===== config.mk =====
export PLATFORM = asap7
export DESIGN_NAME = wb_addr_arbiter_flat
export DESIGN_NICKNAME = d
export VERILOG_FILES = /design/src/rtl/wb_addr_arbiter_if.sv /design/src/rtl/wb_addr_arbiter.sv /design/src/flat_wrapper.sv
export SDC_FILE = /design/constraint.sdc
export NUM_CORES = 1
export LEC_CHECK = 0
export BUFFER_PORTS_ARGS = -buffer_cell BUFx2_ASAP7_75t_R
export CAP_MARGIN = 10
export CORE_ASPECT_RATIO = 0.7
export CORE_MARGIN = 1.5
export CORE_UTILIZATION = 39
export CORNER = WC
export CTS_CLUSTER_DIAMETER = 25
export DETAILED_ROUTE_END_ITERATION = 8
export GPL_TIMING_DRIVEN = 0
export HOLD_SLACK_MARGIN = 2.0
export PLACE_DENSITY = 0.76
export SLEW_MARGIN = 20
export SYNTH_ARGS = -nofsm -noshare
export SYNTH_HDL_FRONTEND = slang
export SYNTH_SLANG_ARGS = --single-unit

===== constraint.sdc =====
# times in ps, capacitances in fF
create_clock -name clk -period 730 [get_ports clk]
set_input_delay 36.5 -clock clk [delete_from_list [all_inputs] [get_ports clk]]
set_output_delay 36.5 -clock clk [all_outputs]
set_load 0.5 [all_outputs]

===== src/rtl/wb_addr_arbiter_if.sv =====
// wb_addr_arbiter_if: requester/downstream bundle of the write-back address arbiter.
// master is the arbiter side; slave is the requester/register-file side.
interface wb_addr_arbiter_if #(parameter int AW = 5);
    logic [3:0]    req;
    logic [AW-1:0] addr0;
    logic [AW-1:0] addr1;
    logic [AW-1:0] addr2;
    logic [AW-1:0] addr3;
    logic          wr_ready;
    logic [3:0]    gnt;
    logic [1:0]    sel;
    logic          wr_valid;
    logic [AW-1:0] wr_addr;
    logic          busy;
    modport master (
        input  req, addr0, addr1, addr2, addr3, wr_ready,
        output gnt, sel, wr_valid, wr_addr, busy
    );
    modport slave (
        output req, addr0, addr1, addr2, addr3, wr_ready,
        input  gnt, sel, wr_valid, wr_addr, busy
    );
endinterface


===== src/rtl/wb_addr_arbiter.sv =====
// wb_addr_arbiter: round-robin owner of the shared 4:1 write-back address mux.
// An owner keeps the path for at most MAX_HOLD transfers before rotation.
module wb_addr_arbiter #(
    parameter int AW       = 5,
    parameter int MAX_HOLD = 4
) (
    input logic               clk,
    input logic               rst,
    wb_addr_arbiter_if.master bus
);
    localparam logic       IDLE  = 1'b0;
    localparam logic       GRANT = 1'b1;
    localparam logic [2:0] LAST  = 3'(MAX_HOLD - 1);

    logic       state_q, state_d;
    logic [1:0] sel_q, sel_d;
    logic [1:0] ptr_q, ptr_d;
    logic [2:0] cnt_q, cnt_d;
    logic [3:0] gnt_q, gnt_d;
    logic       xfer, rel, found;
    logic [1:0] start, win;
    logic [3:0] vec;

    function automatic logic [2:0] pick(input logic [3:0] v, input logic [1:0] s);
        logic [2:0] r;
        logic [1:0] j;
        r = 3'b000;
        for (int k = 3; k >= 0; k--) begin
            j = s + 2'(k);
            if (v[j]) r = {1'b1, j};
        end
        return r;
    endfunction

    assign bus.gnt      = gnt_q;
    assign bus.sel      = sel_q;
    assign bus.busy     = state_q == GRANT;
    assign bus.wr_valid = bus.busy & bus.req[sel_q];
    assign bus.wr_addr  = sel_q == 2'd0 ? bus.addr0 :
                          sel_q == 2'd1 ? bus.addr1 :
                          sel_q == 2'd2 ? bus.addr2 : bus.addr3;

    always_comb begin
        xfer         = bus.wr_valid & bus.wr_ready;
        rel          = state_q == GRANT && (!bus.req[sel_q] || (xfer && cnt_q == LAST));
        start        = rel ? sel_q + 2'd1 : ptr_q;
        // On release the outgoing owner cannot win straight back.
        vec          = rel ? bus.req & ~(4'b0001 << sel_q) : bus.req;
        {found, win} = pick(vec, start);
        state_d      = state_q;
        sel_d        = sel_q;
        ptr_d        = rel ? start : ptr_q;
        cnt_d        = cnt_q;
        gnt_d        = gnt_q;
        if (state_q == IDLE || rel) begin
            state_d = found ? GRANT : IDLE;
            sel_d   = found ? win : sel_q;
            gnt_d   = found ? 4'b0001 << win : 4'b0000;
            cnt_d   = 3'd0;
        end else if (xfer) begin
            cnt_d = cnt_q + 3'd1;
        end
    end

    always_ff @(posedge clk or posedge rst) begin
        if (rst) begin
            state_q <= IDLE;
            sel_q   <= 2'd0;
            ptr_q   <= 2'd0;
            cnt_q   <= 3'd0;
            gnt_q   <= 4'b0000;
        end else begin
            state_q <= state_d;
            sel_q   <= sel_d;
            ptr_q   <= ptr_d;
            cnt_q   <= cnt_d;
            gnt_q   <= gnt_d;
        end
    end
endmodule


===== src/flat_wrapper.sv =====
// flat-port wrapper written by rule: the top's interface ports become plain ports
module wb_addr_arbiter_flat 
#(
    parameter int AW       = 5,
    parameter int MAX_HOLD = 4
)
  (clk, rst, bus_req, bus_addr0, bus_addr1, bus_addr2, bus_addr3, bus_wr_ready, bus_gnt, bus_sel, bus_wr_valid, bus_wr_addr, bus_busy);
  wb_addr_arbiter_if #(.AW(AW)) bus_i ();
  input logic clk;
  input logic rst;
  input wire logic [$bits(bus_i.req)-1:0] bus_req;
  input wire logic [$bits(bus_i.addr0)-1:0] bus_addr0;
  input wire logic [$bits(bus_i.addr1)-1:0] bus_addr1;
  input wire logic [$bits(bus_i.addr2)-1:0] bus_addr2;
  input wire logic [$bits(bus_i.addr3)-1:0] bus_addr3;
  input wire logic [$bits(bus_i.wr_ready)-1:0] bus_wr_ready;
  output wire logic [$bits(bus_i.gnt)-1:0] bus_gnt;
  output wire logic [$bits(bus_i.sel)-1:0] bus_sel;
  output wire logic [$bits(bus_i.wr_valid)-1:0] bus_wr_valid;
  output wire logic [$bits(bus_i.wr_addr)-1:0] bus_wr_addr;
  output wire logic [$bits(bus_i.busy)-1:0] bus_busy;
  assign bus_i.req = bus_req;
  assign bus_i.addr0 = bus_addr0;
  assign bus_i.addr1 = bus_addr1;
  assign bus_i.addr2 = bus_addr2;
  assign bus_i.addr3 = bus_addr3;
  assign bus_i.wr_ready = bus_wr_ready;
  assign bus_gnt = bus_i.gnt;
  assign bus_sel = bus_i.sel;
  assign bus_wr_valid = bus_i.wr_valid;
  assign bus_wr_addr = bus_i.wr_addr;
  assign bus_busy = bus_i.busy;
  wb_addr_arbiter #(.AW(AW), .MAX_HOLD(MAX_HOLD)) u_core (.clk(clk), .rst(rst), .bus(bus_i));
endmodule

==> results of run 1 <==
[where the power goes]
group	leakage, uW	total (uW)	switching (uW)	internal [uW]
Sequential	0.0273	25.8	3.63	22.1
Combinational	0.179	101	46.5	54.2
Clock	0.00613	11.8	4.97	6.86
Total	0.213	139	55.1	83.2
[worst max-delay path: stages (launching register included)]
cell	delay [ps]
DFFASRHQNx1	122
BUFx3	59
NOR2x1	27
AND5x1	74
AOI21x1	26
AND2x2	35
AO221x1	48
OR4x1	79
OAI22x1	28
[cells in the mapped netlist (all sizes together), types with 2 or more instances]
master / n
AO211: 2
AND4: 2
OR3: 5
AND3: 5
AO221: 2
NOR2: 3
BUF: 8
AND2: 22
OR2: 5
DFFASRHQN: 12
OAI21: 2
INV: 14
XNOR2: 2
NAND2: 3
OR4: 5
OAI22: 3
OA21: 11
AOI211: 2
AO21: 14
[layer usage]
metal | vias to the layer above | part of all wire | wire, microns | track usage
M5 | 0 | 0.086 | 33 | 0.0324
M2 | 702 | 0.36 | 136 | 0.108
M3 | 87 | 0.48 | 182 | 0.107
M1 | 543 | - | - | -
M7 | - | 0 | 0 | 0
M6 | 0 | 0 | 0 | 0
M4 | 35 | 0.078 | 30 | 0.0136
[sequential cells by signal, indices dropped and copies added, names as in the netlist]
register,flops
u_core.bus.busy,1
u_core.cnt_q,3
u_core.bus.gnt,4
u_core.bus.sel,2
u_core.ptr_q,2
[cells by family (layout without fill, tap and decap cells)]
group | count (synthesis) | in the layout
simple gates | 51 | 51
compound gates | 41 | 41
buf+inv | 22 | 65
flops | 12 | 12
xor+xnor | 2 | 2
other cells | 1 | 12
[through the flow]
stage,power [uW],area [sq um],utilization,worst slack (ps)
after floorplan,107,16.6,-,240
after global placement,126,20.5,0.522,210
after detailed placement,127,20.5,0.522,204
after CTS,139,20.9,0.532,199
after global routing,145,20.9,0.532,187
final,139,20.9,0.532,195
[worst paths after layout]
path                       depth (start not counted)  slack (ps)                     startpoint                             to
min in group clk                                   3          37                   bus_wr_ready    u_core.cnt_q[1]$_DFFE_PP0P_
setup / recovery                                   8         195  u_core.bus.sel[0]$_DFFE_PP0P_  u_core.bus.gnt[2]$_DFFE_PP0P_
hold / removal                                     2           8                            rst  u_core.bus.gnt[2]$_DFFE_PP0P_
max in group asynchronous                          2         684                            rst    u_core.ptr_q[1]$_DFFE_PP0P_
hold reg to reg                                    1          84  u_core.bus.gnt[3]$_DFFE_PP0P_  u_core.bus.gnt[3]$_DFFE_PP0P_
setup reg to reg                                   8         195  u_core.bus.sel[0]$_DFFE_PP0P_  u_core.bus.gnt[2]$_DFFE_PP0P_
[layout by cell type (no fill, tap or decap)]
master and count:
AND2x2 20, AND2x4 2, AND3x1 5, AND4x1 1, AND4x2 1, AND5x1 1
AO211x2 2, AO21x1 14, AO221x1 2, AO22x2 1, AO31x2 1, AO32x1 1
AOI211x1 2, AOI21x1 1, BUFx2 46, BUFx3 2, BUFx6f 2, BUFx8 1
DFFASRHQNx1 12, INVx1 9, INVx2 4, INVx3 1, NAND2x1 3, NOR2x1 2
NOR2x2 1, OA21x2 11, OA31x2 1, OAI21x1 2, OAI22x1 3, OR2x2 5
OR3x1 5, OR4x1 5, TIEHIx1 12, XNOR2x2 2
[layout make-up]
type	count	area, sq um	share of cell area
inverter	14	0.700	0.0334
tie	12	0.525	0.0251
sequential	12	4.55	0.217
tap	38	1.11	0.0529
buffer	8	0.758	0.0362
timing repair buffer	39	2.84	0.136
clock buffer	4	0.394	0.0188
multi-input combinational	94	10.1	0.481
==> metrics.md, run 1 <==
| Metric | Value |
|---|---|
| Post-DP HPWL | between 300 and 400 microns |
| H-tree depth | 1 |
| Post-synthesis adder-cell area fraction | 0 |
| Num Clock Sinks | 12 |
| Postcts setup bufs | 0 |
| Antenna viol nets, final | 0 |
| Clock Latency Late Sink | around 60 ps |
| Root buf cell | BUFx2 |
| Post-synth top area share | 0.282 |
| Final setup viols | 0 |
| DIE HEIGHT | 8.38 microns |
| Final period util | 0.733 |
| Worst slew pin tran | 158 ps |
| Clock Skews | 4.14 ps |
| Worst setup SP type | flop |
| Avg WL per Cell | 1.73 microns |
| # DRC | 0 |
| Worst-case clock buffer depth | 2 |
| Synth Flop Type | DFFASRHQNx1 |
| Synth cell types | 33 |
| Placed Cells | 217 |
| Cells after Synth | between 100 and 150 |
| Number of global-route vias before repair | about 1.4k |
| Post-synthesis compound-gate area fraction | 0.308 |
| Slew Viols, Final | 0 |
| ANT cells | 0 |
| Avg Cell Area, Syn | ~0.12 sq um |
| Post-synthesis sequential area ratio | 0.282 |
| Worst VDD drop | 1.43 mV |
| Die X | ~11 microns |
| Critical path class | flop to flop |
| Final hold viol count | 0 |
| Relative slew slack | 0.507 |
| I/O Pins | 40 |
| Power density cells | 6620 nW/um^2 |
| Fmax | 1.87 GHz |
| GRT Total Usage | 0.0532 |
| Fillcell total | around 220 |
| Ys async rst share | 1.00 |
| Arr. time, crit path | 564 ps |
| Syn Std Cell Area | around 16 sq um |
| Worst-path maximum fanout | 10 |
| Die area | 89.5 sq um |
| RePlAce Congestion | between 0.5 and 0.6 |
| Hold WS | 8.17 ps |
| Via density | 6.19 |
| Routed WL | 383 microns |
| Unrepaired setup endpoints after global routing | false |
| First-pass DRT Iterations | 3 |
| Top cells by area, synth | DFFASRHQNx1 28%, AND2x2 11%, AO21x1 7.6% |
| CTS buffer count | 3 |
| Pin count of the biggest net entering global routing | 13 |
| XOR/XNOR Fraction of Synth Area | 0.0199 |
| TritonCTS clock tree | built |
| MaxCap Viol Count | 0 |
| Simple-gate area share of the yosys netlist | 0.297 |
| Req. time, crit path | 758 ps |
| Initial core utilization | 0.410 |
| Area growth syn-to-layout | 30.0% |
| Lkg Pwr | 0.213 uW |
| Status | finished, final reports clean |
| Largest family of logic cells by synthesized area | compound AO/OA/AOI/OAI gates |
| Initial detailed-routing violation count | 15 |
| Core Region | 39.3 sq um |
| Final cell count without fillers | 221 |
| Grt ovf | 0 |
| CP endpoint kind | flop |
| Warnings from Yosys | 1 |
| Post-CTS resize count | 0 |
| Worst Hold Class | primary input to asynchronous set/reset pin |
| Buffers on Ports | 39 |
| #FFs+latches synth | 12 |
| FP Rows | 19 |
| Final TNS setup | 0 ps |
| Cell taking the most area after synthesis | DFFASRHQNx1 |
| Nets | 211 |
| Minimum clock period | 535 ps |
| Worst-path clk slew | 35 ps |
| First-pass GRT wire length | 613 microns |
| Routed via count | 1367 |
| Hold-fix buffers, CTS | 0 |
| Fraction of layout cells with a size suffix above 1 | 0.563 |
Power figures use the tool's default switching activity.
==> inputs of run 2 (changes only) <==
==> constraint.sdc (replaced) <==
# times in ps, capacitances in fF
create_clock -name clk -period 505 [get_ports clk]
set_input_delay 25.25 -clock clk [delete_from_list [all_inputs] [get_ports clk]]
set_output_delay 25.25 -clock clk [all_outputs]
set_load 0.5 [all_outputs]
==> metrics.md, run 2 (synthesis gave the netlist of run 1 again) <==
| Metric | Value |
|---|---|
| Worst R2R Setup Slack | 11 ps (-184 ps) |
| Most common cell after layout, fill and taps aside | BUFx2 |
| Reg2reg path depth | 8 (unchanged) |
| Worst-path clk slew | 34 ps (about the same) |
| Antenna viol nets, final | 0 (unchanged) |
| Critical path class | flop to flop |
| Arr. time, crit path | 522 ps (-42 ps) |
| RePlAce Congestion | 0.523 (unchanged) |
| Hold WS | 24.7 ps (+16.5 ps) |
| Number of global-route vias before repair | 1411 (+0.43%) |
| Grt ovf | 0 (unchanged) |
| I/O Pins | 40 (unchanged) |
| Slew Viols, Final | 0 (unchanged) |
| Final setup viols | 0 (unchanged) |
| Nets | 216 (+2.4%) |
| Worst-path maximum fanout | 10 (unchanged) |
| Most frequent cells in the layout | 50 x BUFx2, 20 x AND2x2, 14 x AO21x1 |
| Worst slew pin tran | 158 ps (+0.525 ps) |
| P_int | 124 uW (+50%) |
| Logic pwr share | 0.741 (+0.013) |
| Fillcell total | 225 (+1.4%) |
| Worst reg2reg endpoint | u_core.bus.gnt[2]$_DFFE_PP0P_ |
| ANT cells | 0 (unchanged) |
| MaxCap Viol Count | 0 (unchanged) |
| Clock Skews | 3.86 ps (-0.280 ps) |
| CP endpoint kind | flop |
| Unrepaired setup endpoints after global routing | true |
| Final hold viol count | 0 (unchanged) |
| Routed via count | 1387 (+1.5%) |
| FP Rows | 19 (unchanged) |
| Core Region | 39.3 sq um (unchanged) |
| TritonCTS clock tree | built |
| Num Clock Sinks | 12 (unchanged) |
| Worst setup SP type | flop |
| Reg power frac | 0.177 (-0.009) |
| First-pass GRT wire length | 625 microns (+2.0%) |
| DIE HEIGHT | 8.38 microns (unchanged) |
| Routed WL | 391 microns (+2.1%) |
| CTS buffer count | 3 (unchanged) |
| Die area | 89.5 sq um (unchanged) |
| First-pass DRT Iterations | 3 (unchanged) |
| Relative slew slack | 0.505 (-0.00164) |
| Die X | 10.7 microns (unchanged) |
| Lkg Pwr | 0.220 uW (+3.5%) |
| Req. time, crit path | 533 ps (-226 ps) |
| Worst Hold Class | primary input to asynchronous set/reset pin |
| Sw Share | 0.398 (about the same) |
| Minimum clock period | 494 ps (-40.7 ps) |
| Initial detailed-routing violation count | 19 (+4) |
| Avg WL per Cell | 1.73 microns (-0.17%) |
| Clock power frac | 0.082 (-0.003) |
| Area growth syn-to-layout | 32.8% |
| Net Sw Power | 82.3 uW (+49%) |
| DP Worst Slack | -21.0 ps (-225 ps) |
| Status | finished, final reports clean |
| Post-DP HPWL | 326 microns (unchanged) |
| Initial core utilization | 0.410 (unchanged) |
| Fraction of layout cells with a size suffix above 1 | 0.580 (+0.0169) |
| # DRC | 0 (unchanged) |
| Final period util | 0.979 (+0.246) |
| Worst-case clock buffer depth | 2 (unchanged) |
| Worst VDD drop | 2.36 mV (+65%) |
| Pin count of the biggest net entering global routing | 13 (unchanged) |
| Clock Latency Late Sink | 60 ps (about the same) |
| Buffers on Ports | 39 (unchanged) |
| Power density cells | 9670 nW/um^2 (+46%) |
| Via density | 6.14 (-0.78%) |
| GRT Total Usage | 0.0544 (+0.00121) |
| Root buf cell | BUFx2 |
| Fmax | 2.02 GHz (+8.2%) |
| Worst r2r src | u_core.bus.sel[0]$_DFFE_PP0P_ |
| Number of flip-flops in the largest register | 4 (unchanged) |
| H-tree depth | 1 (unchanged) |
| Tot Pwr | 207 uW (+49%) |
| Setup ws final | 10.5 ps (-184 ps) |
[run 2: changes by cell type in the layout (fill, tap and decap cells not counted), sizes merged]
cell / delta
BUF: +5
[run 2: timing repair]
action	in CTS	in global routing
endpoints found under the setup margin	4	3
pin swaps	0	5
setup buffers	2	2
resized for setup	0	5
hold buffers	1	0
hold endpoints to repair	12	0
[run 2: power by group through the flow]
stage          clock network (uW)  registers, uW  logic (uW)
6_report                     17.1           36.6         153
5_1_grt                      18.1           37.1         160
4_1_cts                      17.3           36.3         150
3_5_place_dp                    0           38.0         146
3_3_place_gp                    0           37.7         144
2_1_floorplan                   0           37.2         118
[run 2: worst max path at each step]
stage / start / end / slack (ps) / depth (start not counted)
after floorplan: u_core.bus.sel[0]$_DFFE_PP0P_ / u_core.bus.gnt[2]$_DFFE_PP0P_ / 15 / 8
after global placement: u_core.bus.sel[0]$_DFFE_PP0P_ / u_core.bus.gnt[2]$_DFFE_PP0P_ / -15 / 8
after detailed placement: u_core.bus.sel[0]$_DFFE_PP0P_ / u_core.bus.gnt[2]$_DFFE_PP0P_ / -21 / 8
after CTS: u_core.bus.sel[1]$_DFFE_PP0P_ / u_core.bus.gnt[0]$_DFFE_PP0P_ / 4 / 9
after global routing: u_core.cnt_q[0]$_DFFE_PP0P_ / u_core.bus.gnt[0]$_DFFE_PP0P_ / -2 / 9
final: u_core.bus.sel[0]$_DFFE_PP0P_ / u_core.bus.gnt[2]$_DFFE_PP0P_ / 11 / 8
[run 2: layer usage]
| metal | vias up | wire (microns) | global-route usage |
|---|---|---|---|
| M2 | 718 | 141 | 0.110 |
| M6 | 0 | 0 | 0 |
| M3 | 79 | 188 | 0.111 |
| M5 | 0 | 34 | 0.0324 |
| M4 | 37 | 26 | 0.0132 |
| M1 | 553 | - | - |
| M7 | - | 0 | 0 |
[run 2: critical path: stages (launching register included)]
cell         delay [ps]
DFFASRHQNx1         102
BUFx4f               48
NOR2x1               25
AND5x1               74
AOI21x1              26
AND2x2               35
AO221x1              48
OR4x1                72
OAI22x1              28
[run 2: metrics by stage]
step / utilization / setup TNS [ps] / cells / area (sq um)
2_1_floorplan: - / 0 / 140 / 16.6
3_3_place_gp: 0.522 / -41.3 / 217 / 20.5
3_5_place_dp: 0.522 / -63.4 / 217 / 20.5
4_1_cts: 0.538 / 0 / 224 / 21.2
5_1_grt: 0.544 / -2.25 / 226 / 21.4
6_report: 0.544 / 0 / 226 / 21.4
[run 2: cell type report]
cell class                 count  area [sq um]  area share
sequential                    12          4.55       0.213
tap                           38          1.11      0.0518
clock buffer                   4         0.394      0.0184
buffer                         8         0.787      0.0368
multi-input combinational     94          10.1       0.470
tie                           12         0.525      0.0245
timing repair buffer          44          3.22       0.151
inverter                      14         0.758      0.0354
==> inputs of run 3 (changes only) <==
==> constraint.sdc (replaced) <==
# times in ps, capacitances in fF
create_clock -name clk -period 505 [get_ports clk]
set_input_delay 151.5 -clock clk [delete_from_list [all_inputs] [get_ports clk]]
set_output_delay 151.5 -clock clk [all_outputs]
set_load 0.5 [all_outputs]
==> metrics.md, run 3 (synthesis gave the netlist of run 1 again) <==
| Metric | Value |
|---|---|
| Status | finished, violations left |
| Failing checks | negative setup slack |
| Most Used Layer, Global Route | M3 |
| M3 Use GR | 0.116 (+0.00536) |
| First-pass GRT wire length | 656 microns (+5.0%) |
| GR Layer Usage M2 | 0.116 (+0.00591) |
| Initial core utilization | 0.410 (unchanged) |
| Routed via count | 1561 (+13%) |
| Final hold viol count | 0 (unchanged) |
| Worst-case clock buffer depth | 2 (unchanged) |
| Slew Viols, Final | 0 (unchanged) |
| Buffers on Ports | 39 (unchanged) |
| Unrepaired setup endpoints after global routing | true |
| Req. time, crit path | 354 ps (-179 ps) |
| Via density | 6.64 (+8.2%) |
| Pin count of the biggest net entering global routing | 13 (unchanged) |
| Hold path depth | 1 |
| Worst setup SP type | flop |
| Worst r2r src | u_core.bus.sel[1]$_DFFE_PP0P_ |
| Crit-path slowest cell | DFFASRHQNx1 |
| Most common cell after layout, fill and taps aside | BUFx2 |
| Fraction of layout cells with a size suffix above 1 | 0.599 (+0.0192) |
| Setup ws final | -23.8 ps (-34.4 ps) |
| Fillcell total | 206 (-8.4%) |
| Arr. time, crit path | 377 ps (-145 ps) |
| Cell area after layout | 23.1 sq um (+7.8%) |
| GRT Total Usage | 0.0574 (+0.00300) |
| Clock Skews | 4.10 ps (+0.239 ps) |
| CP endpoint kind | output pin |
| I/O Pins | 40 (unchanged) |
| Dominant delay contributor by cell family on the critical path | buffers and inverters |
| Antenna viol nets, final | 0 (unchanged) |
| Cell Chain, Critical Path | BUFx6f, BUFx12f, AND2x4, AO21x1, OR2x2, OA21x2, BUFx3 |
| Nets | 225 (+4.2%) |
| Root buf cell | BUFx2 |
| DP Worst Slack | -84.4 ps (-63.3 ps) |
| Hold Path Origin | u_core.bus.gnt[3]$_DFFE_PP0P_ |
| FP Rows | 19 (unchanged) |
| DP Area | 20.6 sq um (+0.43%) |
| DIE HEIGHT | 8.38 microns (unchanged) |
| TritonCTS clock tree | built |
| Initial detailed-routing violation count | 21 (+2) |
| Routed WL | 414 microns (+5.9%) |
| Num Clock Sinks | 12 (unchanged) |
| Worst slew pin tran | 154 ps (-4.61 ps) |
| Die X | 10.7 microns (unchanged) |
| Worst VDD drop | 2.95 mV (+25%) |
| Worst-path maximum fanout | 8 (-2) |
| Power density cells | 9910 nW/um^2 (+2.4%) |
| Worst-path clk slew | 33 ps (about the same) |
| CTS buffer count | 3 (unchanged) |
| Minimum clock period | 529 ps (+34.4 ps) |
| ANT cells | 0 (unchanged) |
| Worst Hold Class | flop to flop |
| Critical path class | flop to output pin |
| RePlAce Congestion | 0.514 (-1.7%) |
| Relative slew slack | 0.520 (+0.0144) |
| Grt ovf | 0 (unchanged) |
| Fmax | 1.89 GHz (-6.5%) |
| Number of flip-flops in the largest register | 4 (unchanged) |
| First-pass DRT Iterations | 2 (-1) |
| Hold endpoint | u_core.bus.gnt[3]$_DFFE_PP0P_ |
| Crit-path max cell delay | 97 ps (-5 ps) |
| Die area | 89.5 sq um (unchanged) |
| Number of global-route vias before repair | 1460 (+3.5%) |
| Post-DP HPWL | 324 microns (-0.64%) |
| Final period util | 1.05 (+0.0680) |
| MaxCap Viol Count | 0 (unchanged) |
| Avg WL per Cell | 1.76 microns (+1.8%) |
| H-tree depth | 1 (unchanged) |
| Reg2reg path depth | 10 (+2) |
| M4 Track Usage GR | 0.0159 (+0.00272) |
| Final setup viols | 7 (+7) |
| CP bufs+invs | 3 (+2) |
| Core Region | 39.3 sq um (unchanged) |
| Clock Latency Late Sink | 60 ps (about the same) |
| Worst reg2reg endpoint | u_core.bus.gnt[0]$_DFFE_PP0P_ |
| Lkg Pwr | 0.252 uW (+14%) |
| Tot Pwr | 229 uW (+10%) |
| # DRC | 0 (unchanged) |
| Worst R2R Setup Slack | -0.7 ps (-11 ps) |
| Most frequent cells in the layout | 49 x BUFx2, 15 x AND2x2, 14 x AO21x1 |
| Area growth syn-to-layout | 43.3% |
run 3: changes by cell type in the layout (fill, tap and decap cells not counted), moves of 2 or more:
cell and change:
BUFx3 +6, AND2x4 +5, BUFx6f +3, INVx2 -2
AND2x2 -5
run 3: repair_timing:
item,4_1_cts,5_1_grt
hold buffers,0,0
resized for setup,21,4
setup buffers,11,2
gates cloned,1,0
pin swaps,9,7
setup endpoints to repair,10,9
run 3: worst max-delay path by stage:
stage	start	end	slack [ps]	cells after the start
floorplan	bus_wr_ready	u_core.bus.gnt[2]$_DFFE_PP0P_	-8	8
global placement	bus_wr_ready	u_core.bus.gnt[2]$_DFFE_PP0P_	-80	9
detailed placement	bus_wr_ready	u_core.bus.gnt[2]$_DFFE_PP0P_	-84	9
CTS	u_core.bus.sel[1]$_DFFE_PP0P_	bus_wr_addr[2]	-22	7
global route	u_core.bus.sel[1]$_DFFE_PP0P_	bus_wr_addr[2]	-34	7
finish	u_core.bus.sel[1]$_DFFE_PP0P_	bus_wr_addr[3]	-24	7
run 3: report_power, final:
part           leakage, uW  total (uW)  internal, uW  switching (uW)
registers           0.0273        37.4          32.0            5.34
clock network      0.00613        17.0          9.92            7.03
logic                0.218         174          99.1            75.0
total                0.252         229           141            87.4
run 3: per-layer routing:
| metal | vias up | wire, microns | part of all wire |
|---|---|---|---|
| M4 | 38 | 30 | 0.072 |
| M5 | 0 | 40 | 0.097 |
| M2 | 834 | 142 | 0.34 |
| M1 | 571 | - | - |
| M3 | 118 | 201 | 0.49 |
| M7 | - | 0 | 0 |
| M6 | 0 | 0 | 0 |
run 3: final cells by class:
class                           count  area, sq um  area share
Sequential cell                    12         4.55       0.197
Tie cell                           12        0.525      0.0227
Multi-Input combinational cell     94         10.5       0.456
Inverter                           14        0.816      0.0354
Clock buffer                        4        0.394      0.0171
Buffer                              8         1.09      0.0474
Tap cell                           38         1.11      0.0480
Timing Repair Buffer               53         4.07       0.176
run 3: metrics by stage:
| step | cells | TNS (ps) | hold WS (ps) | util |
|---|---|---|---|---|
| after CTS | 233 | -107 | 85.4 | 0.576 |
| after global placement | 217 | -385 | 83.1 | 0.524 |
| after global routing | 235 | -181 | 88.4 | 0.587 |
| after detailed placement | 217 | -412 | 86.0 | 0.524 |
| final | 235 | -112 | 84.6 | 0.587 |
| after floorplan | 140 | -14.6 | 79.8 | - |
